===== src/rtl/core_image_loader.sv =====
`default_nettype none
// ============================================================================
// Module   : core_image_loader
// Brief    : Streams a block of 36-bit words into core storage, then
//            optionally holds the operator-panel START button.
// Revision : 1.0
// ============================================================================
module core_image_loader #(
    parameter int START_CYCLES = 1000,
    parameter bit AUTO_START   = 1'b1
) (
    input  logic        CL,
    input  logic        RESET,
    input  logic        LOAD_REQ,
    input  logic [14:0] LOAD_ORG,
    input  logic [14:0] LOAD_COUNT,
    input  logic        ABORT,
    input  logic        WORD_VALID,
    input  logic [35:0] WORD_DATA,
    output logic        WORD_READY,
    input  logic        MEM_BUSY,
    output logic        MEM_WE,
    output logic [14:0] MEM_ADDR,
    output logic [35:0] MEM_DATA,
    output logic        START_PRESS,
    output logic        BUSY,
    output logic        DONE
);

    localparam int C_CNT_W = (START_CYCLES > 1) ? $clog2(START_CYCLES) : 1;
    localparam logic [C_CNT_W-1:0] C_START_LAST = C_CNT_W'(START_CYCLES - 1);

    typedef enum logic [2:0] {
        ST_IDLE   = 3'd0,
        ST_LOAD   = 3'd1,
        ST_WRITE  = 3'd2,
        ST_START  = 3'd3,
        ST_FINISH = 3'd4
    } state_t;

    state_t             state_q, state_d;
    state_t             w_end_state;
    logic               req_s_q, req_s_d;
    logic               req_prev_q, req_prev_d;
    logic [14:0]        org_s_q, org_s_d;
    logic [14:0]        cnt_s_q, cnt_s_d;
    logic [14:0]        addr_q, addr_d;
    logic [14:0]        rem_q, rem_d;
    logic [14:0]        mem_addr_q, mem_addr_d;
    logic [35:0]        data_q, data_d;
    logic [C_CNT_W-1:0] start_cnt_q, start_cnt_d;
    logic               word_ready_q, word_ready_d;
    logic               mem_we_q, mem_we_d;
    logic               start_press_q, start_press_d;
    logic               done_q, done_d;

    always_comb begin
        state_d     = state_q;
        // LOAD_REQ and its operands are registered together, so the edge is
        // only seen once a clock edge after reset release has captured them.
        req_s_d     = LOAD_REQ;
        req_prev_d  = req_s_q;
        org_s_d     = LOAD_ORG;
        cnt_s_d     = LOAD_COUNT;
        addr_d      = addr_q;
        rem_d       = rem_q;
        mem_addr_d  = mem_addr_q;
        data_d      = data_q;
        start_cnt_d = start_cnt_q;
        mem_we_d    = 1'b0;

        if (AUTO_START) begin
            w_end_state = ST_START;
        end else begin
            w_end_state = ST_FINISH;
        end

        if (ABORT) begin
            state_d = ST_IDLE;
        end else begin
            case (state_q)
                ST_IDLE: begin
                    if (req_s_q && !req_prev_q) begin
                        addr_d  = org_s_q;
                        rem_d   = cnt_s_q;
                        state_d = (cnt_s_q != 15'd0) ? ST_LOAD : w_end_state;
                    end
                end
                ST_LOAD: begin
                    if (WORD_VALID && word_ready_q) begin
                        data_d  = WORD_DATA;
                        state_d = ST_WRITE;
                    end
                end
                ST_WRITE: begin
                    if (!MEM_BUSY) begin
                        mem_we_d   = 1'b1;
                        mem_addr_d = addr_q;
                        addr_d     = addr_q + 15'd1;
                        rem_d      = rem_q - 15'd1;
                        state_d    = (rem_q != 15'd1) ? ST_LOAD : w_end_state;
                    end
                end
                ST_START: begin
                    if (start_cnt_q == '0) begin
                        state_d = ST_FINISH;
                    end else begin
                        start_cnt_d = start_cnt_q - 1'b1;
                    end
                end
                ST_FINISH: begin
                    state_d = ST_IDLE;
                end
                default: begin
                    state_d = ST_IDLE;
                end
            endcase
        end

        if ((state_d == ST_START) && (state_q != ST_START)) begin
            start_cnt_d = C_START_LAST;
        end

        // Strobes are decoded from the next state so they leave a flop clean.
        word_ready_d  = (state_d == ST_LOAD);
        start_press_d = (state_d == ST_START);
        done_d        = (state_d == ST_FINISH);
    end

    always_ff @(posedge CL or posedge RESET) begin
        if (RESET) begin
            state_q       <= ST_IDLE;
            req_s_q       <= 1'b0;
            req_prev_q    <= 1'b0;
            org_s_q       <= 15'd0;
            cnt_s_q       <= 15'd0;
            addr_q        <= 15'd0;
            rem_q         <= 15'd0;
            mem_addr_q    <= 15'd0;
            data_q        <= 36'd0;
            start_cnt_q   <= '0;
            word_ready_q  <= 1'b0;
            mem_we_q      <= 1'b0;
            start_press_q <= 1'b0;
            done_q        <= 1'b0;
        end else begin
            state_q       <= state_d;
            req_s_q       <= req_s_d;
            req_prev_q    <= req_prev_d;
            org_s_q       <= org_s_d;
            cnt_s_q       <= cnt_s_d;
            addr_q        <= addr_d;
            rem_q         <= rem_d;
            mem_addr_q    <= mem_addr_d;
            data_q        <= data_d;
            start_cnt_q   <= start_cnt_d;
            word_ready_q  <= word_ready_d;
            mem_we_q      <= mem_we_d;
            start_press_q <= start_press_d;
            done_q        <= done_d;
        end
    end

    assign WORD_READY  = word_ready_q;
    assign MEM_WE      = mem_we_q;
    assign MEM_ADDR    = mem_addr_q;
    assign MEM_DATA    = data_q;
    assign START_PRESS = start_press_q;
    assign BUSY        = (state_q != ST_IDLE);
    assign DONE        = done_q;

endmodule
`default_nettype wire


===== config.mk =====
export PLATFORM = asap7
export DESIGN_NAME = core_image_loader
export DESIGN_NICKNAME = d
export VERILOG_FILES = /design/src/rtl/core_image_loader.sv
export SDC_FILE = /design/constraint.sdc
export NUM_CORES = 1
export LEC_CHECK = 0
export ABC_AREA = 1
export BUFFER_PORTS_ARGS = -buffer_cell BUFx4_ASAP7_75t_R
export CAP_MARGIN = 30
export CORE_MARGIN = 1.5
export CORE_UTILIZATION = 35
export CORNER = TC
export CTS_BUF_LIST = BUFx4_ASAP7_75t_R BUFx8_ASAP7_75t_R
export DETAILED_ROUTE_END_ITERATION = 8
export PLACE_DENSITY = 0.68
export REMOVE_ABC_BUFFERS = 1
export SLEW_MARGIN = 20
export SYNTH_ARGS = -nofsm -noshare
export SYNTH_HDL_FRONTEND = slang
export SYNTH_SLANG_ARGS = --single-unit

===== constraint.sdc =====
# times in ps, capacitances in fF
create_clock -name CL -period 400 [get_ports CL]
set_clock_uncertainty 15 [all_clocks]
set_input_delay 80 -clock CL [delete_from_list [all_inputs] [get_ports CL]]
set_output_delay 80 -clock CL [all_outputs]
set_load 2 [all_outputs]

==> results_dict.tcl <==
set metrics [dict create \
    drt_wl_total_um 1920 \
    peakVddDrop_v 0.00407 \
    cts_tree "built" \
    multiInputGateArea_um2 37.6 \
    start_util_pct 35.5 \
    seqCellArea_um2 48.9 \
    clockBufferDepth 2 \
    post-route-drc-count 0 \
    globalRouteOverflowTotal 0 \
    insertion_delay_ps 79 \
    relSlewSlack_pct 51.7 \
    async_reset_ff_share_pct 100 \
    yosysWarnings 1 \
    yosys.area.top_type "DFFASRHQNx1" \
    synth-main-ff-cell "DFFASRHQNx1" \
    finalSetupTns_ps 0 \
    slew_viol_final 0 \
    fillers 1315 \
    setup_ws_ps 40.5 \
    io_pins 128 \
    postCtsSetupBuffers 0 \
    power.total_mw 1.11 \
    core_area_um2 264 \
    syn2layout_area_growth_pct 30.1 \
    setup_viol 0 \
    grt_pass1_wl_um 3060 \
    syn_area_um2 93.7 \
    netlist.area_leader.share_pct 52.2 \
    antennaDiodeCount 0 \
    synth.avg_cell_area_um2 0.145 \
    grt_use_total_pct 6.40 \
    fmax_ghz 2.78 \
    power_density_nw_per_um2 9120 \
    netlist_instances 645 \
    drive_above_1_share_pct 26.7 \
    cts-root-buf "BUFx4" \
    rsz0062_at_grt "false" \
    final_area_um2 122 \
    die_y_um 19.4 \
    finalNetCount 1010 \
    status "completed" \
    hold_class "input port to flip-flop" \
    fin_cells 1071 \
    worstMarginPinSlew_ps 154 \
    cp-end-kind "flip-flop" \
    h-tree-depth 4 \
    cts_buffers 17 \
    placedCellCount 1008 \
    cap_viol_max_count 0 \
    grt_pass1_vias 6056 \
    path_class "flip-flop to flip-flop" \
    cp.required_ps 444 \
    hold_viol 0 \
    die-area_um2 375 \
    finalCriticalPeriod_ps 360 \
    dpl.hpwl_um 1440 \
    grt_max_degree 53 \
    synth_common_cells "DFFASRHQNx1, INVx1, AO21x1" \
    place_congestion 0.547 \
    drt-pass1-iter-count 3 \
    cts.sinks 129 \
    fp.dieW_um 19.4 \
    ant_nets 0 \
    vias 6437 \
    viasPerCell 6.01 \
    ys_types 30 \
    p_leak_nw 86.6 \
    initialDrtViolationCount 135 \
    postLayoutCoreUtil_pct 46.2 \
    port-buffer-count 127 \
    critical_path.max_fanout 8 \
    ys_top_cells_by_area "DFFASRHQNx1, AO21x1, NAND2x1, NOR2x1, INVx1" \
    post_dp_cell_area_um2 115 \
    place_ws_ps 39.0 \
    cp.arrival_ps 403 \
    wl_per_cell_um 1.79 \
    placementRows 60 \
    clk_transition_reported_paths_ps 17 \
    yosysSeqAreaShare_pct 52.2 \
    critPathLaunchType "flip-flop" \
    ys_seq_elements 129 \
    synth.most_common_cell "DFFASRHQNx1" \
    timing.final.crit_share_pct 89.9 \
    hold_ws_ps 9.56 \
]
-- worst paths after layout --
kind	start	end	slack, ps	cells past startpoint
setup / recovery	start_cnt_q[0]	start_cnt_q[6]	40	9
setup reg to reg	start_cnt_q[0]	start_cnt_q[6]	40	9
hold / removal	LOAD_REQ	req_prev_d	10	2
min in group asynchronous	RESET	MEM_DATA[17]	17	2
max in group asynchronous	RESET	org_s_q[14]	226	3
hold reg to reg	req_prev_d	req_prev_q	35	1
-- report_power, final --
group	internal (mW)	switching (mW)
Clock	0.174	0.158
Combinational	0.171	0.168
Sequential	0.391	0.0502
-- critical path, cell delays in order, from the launching register on --
cell         delay [ps]
DFFASRHQNx1          80
NAND2x2              34
NOR3x2               27
NAND2x2              23
OAI21x1              16
AOI21x1              35
INVx2                16
AOI21x1              51
OAI21x1              24
NAND2x1              15
-- cell usage in the layout (no fill, tap or decap), types with 2 or more instances in the layout --
| cell | instances |
|---|---|
| AND2x2 | 8 |
| AND3x1 | 48 |
| AND4x1 | 5 |
| AO21x1 | 80 |
| AO31x2 | 2 |
| AO32x1 | 2 |
| AOI21x1 | 17 |
| AOI22x1 | 4 |
| BUFx2 | 31 |
| BUFx3 | 10 |
| BUFx4 | 129 |
| BUFx6f | 3 |
| BUFx8 | 18 |
| DFFASRHQNx1 | 129 |
| INVx1 | 112 |
| INVx2 | 6 |
| INVx3 | 4 |
| INVx4 | 4 |
| INVx6 | 2 |
| NAND2x1 | 58 |
| NAND2x2 | 6 |
| NAND3x1 | 7 |
| NOR2x1 | 58 |
| NOR3x1 | 8 |
| OA21x2 | 14 |
| OA22x2 | 3 |
| OAI21x1 | 30 |
| OAI22x1 | 4 |
| OR3x1 | 5 |
| TIEHIx1 | 129 |
| XOR2x2 | 8 |
-- repair_timing --
item,CTS,global route
gates resized for setup,0,0
endpoints found under the hold margin,31,0
hold buffers,31,0
-- final cells by class --
cell class,count,share of cell area (%)
flip-flops and latches,129,40.1
multi-input cells,372,30.8
repair buffers,172,13.7
tie cells,129,4.63
inverters,117,4.27
well taps,120,2.87
clock buffers,20,2.75
clock inverters,12,0.837
-- routing by layer --
| metal | global-route usage, % | vias up | wire (um) |
|---|---|---|---|
| M7 | 0 | - | 0 |
| M5 | 1.63 | 0 | 49 |
| M6 | 0 | 0 | 0 |
| M1 | - | 2512 | - |
| M2 | 14.0 | 3502 | 735 |
| M4 | 4.70 | 59 | 284 |
| M3 | 11.5 | 364 | 846 |
-- cells by family after synthesis --
| family | count (synthesis) | synth area share (%) |
|---|---|---|
| AOI/OAI and AO/OA | 157 | 17.4 |
| xor gates and xnor gates | 9 | 1.54 |
| buffers and inverters | 143 | 7.70 |
| DFF | 129 | 52.2 |
| other | 1 | 0.0467 |
| and+or+nand+nor | 206 | 21.1 |
-- state kept, by name (all words and copies together), names as in the netlist --
name,count
MEM_DATA,36
MEM_ADDR,15
addr_q,15
cnt_s_q,15
org_s_q,15
rem_q,15
start_cnt_q,10
state_q,2
DONE,1
MEM_WE,1
START_PRESS,1
WORD_READY,1
req_prev_d,1
req_prev_q,1
(Power assumes the default switching activity.)
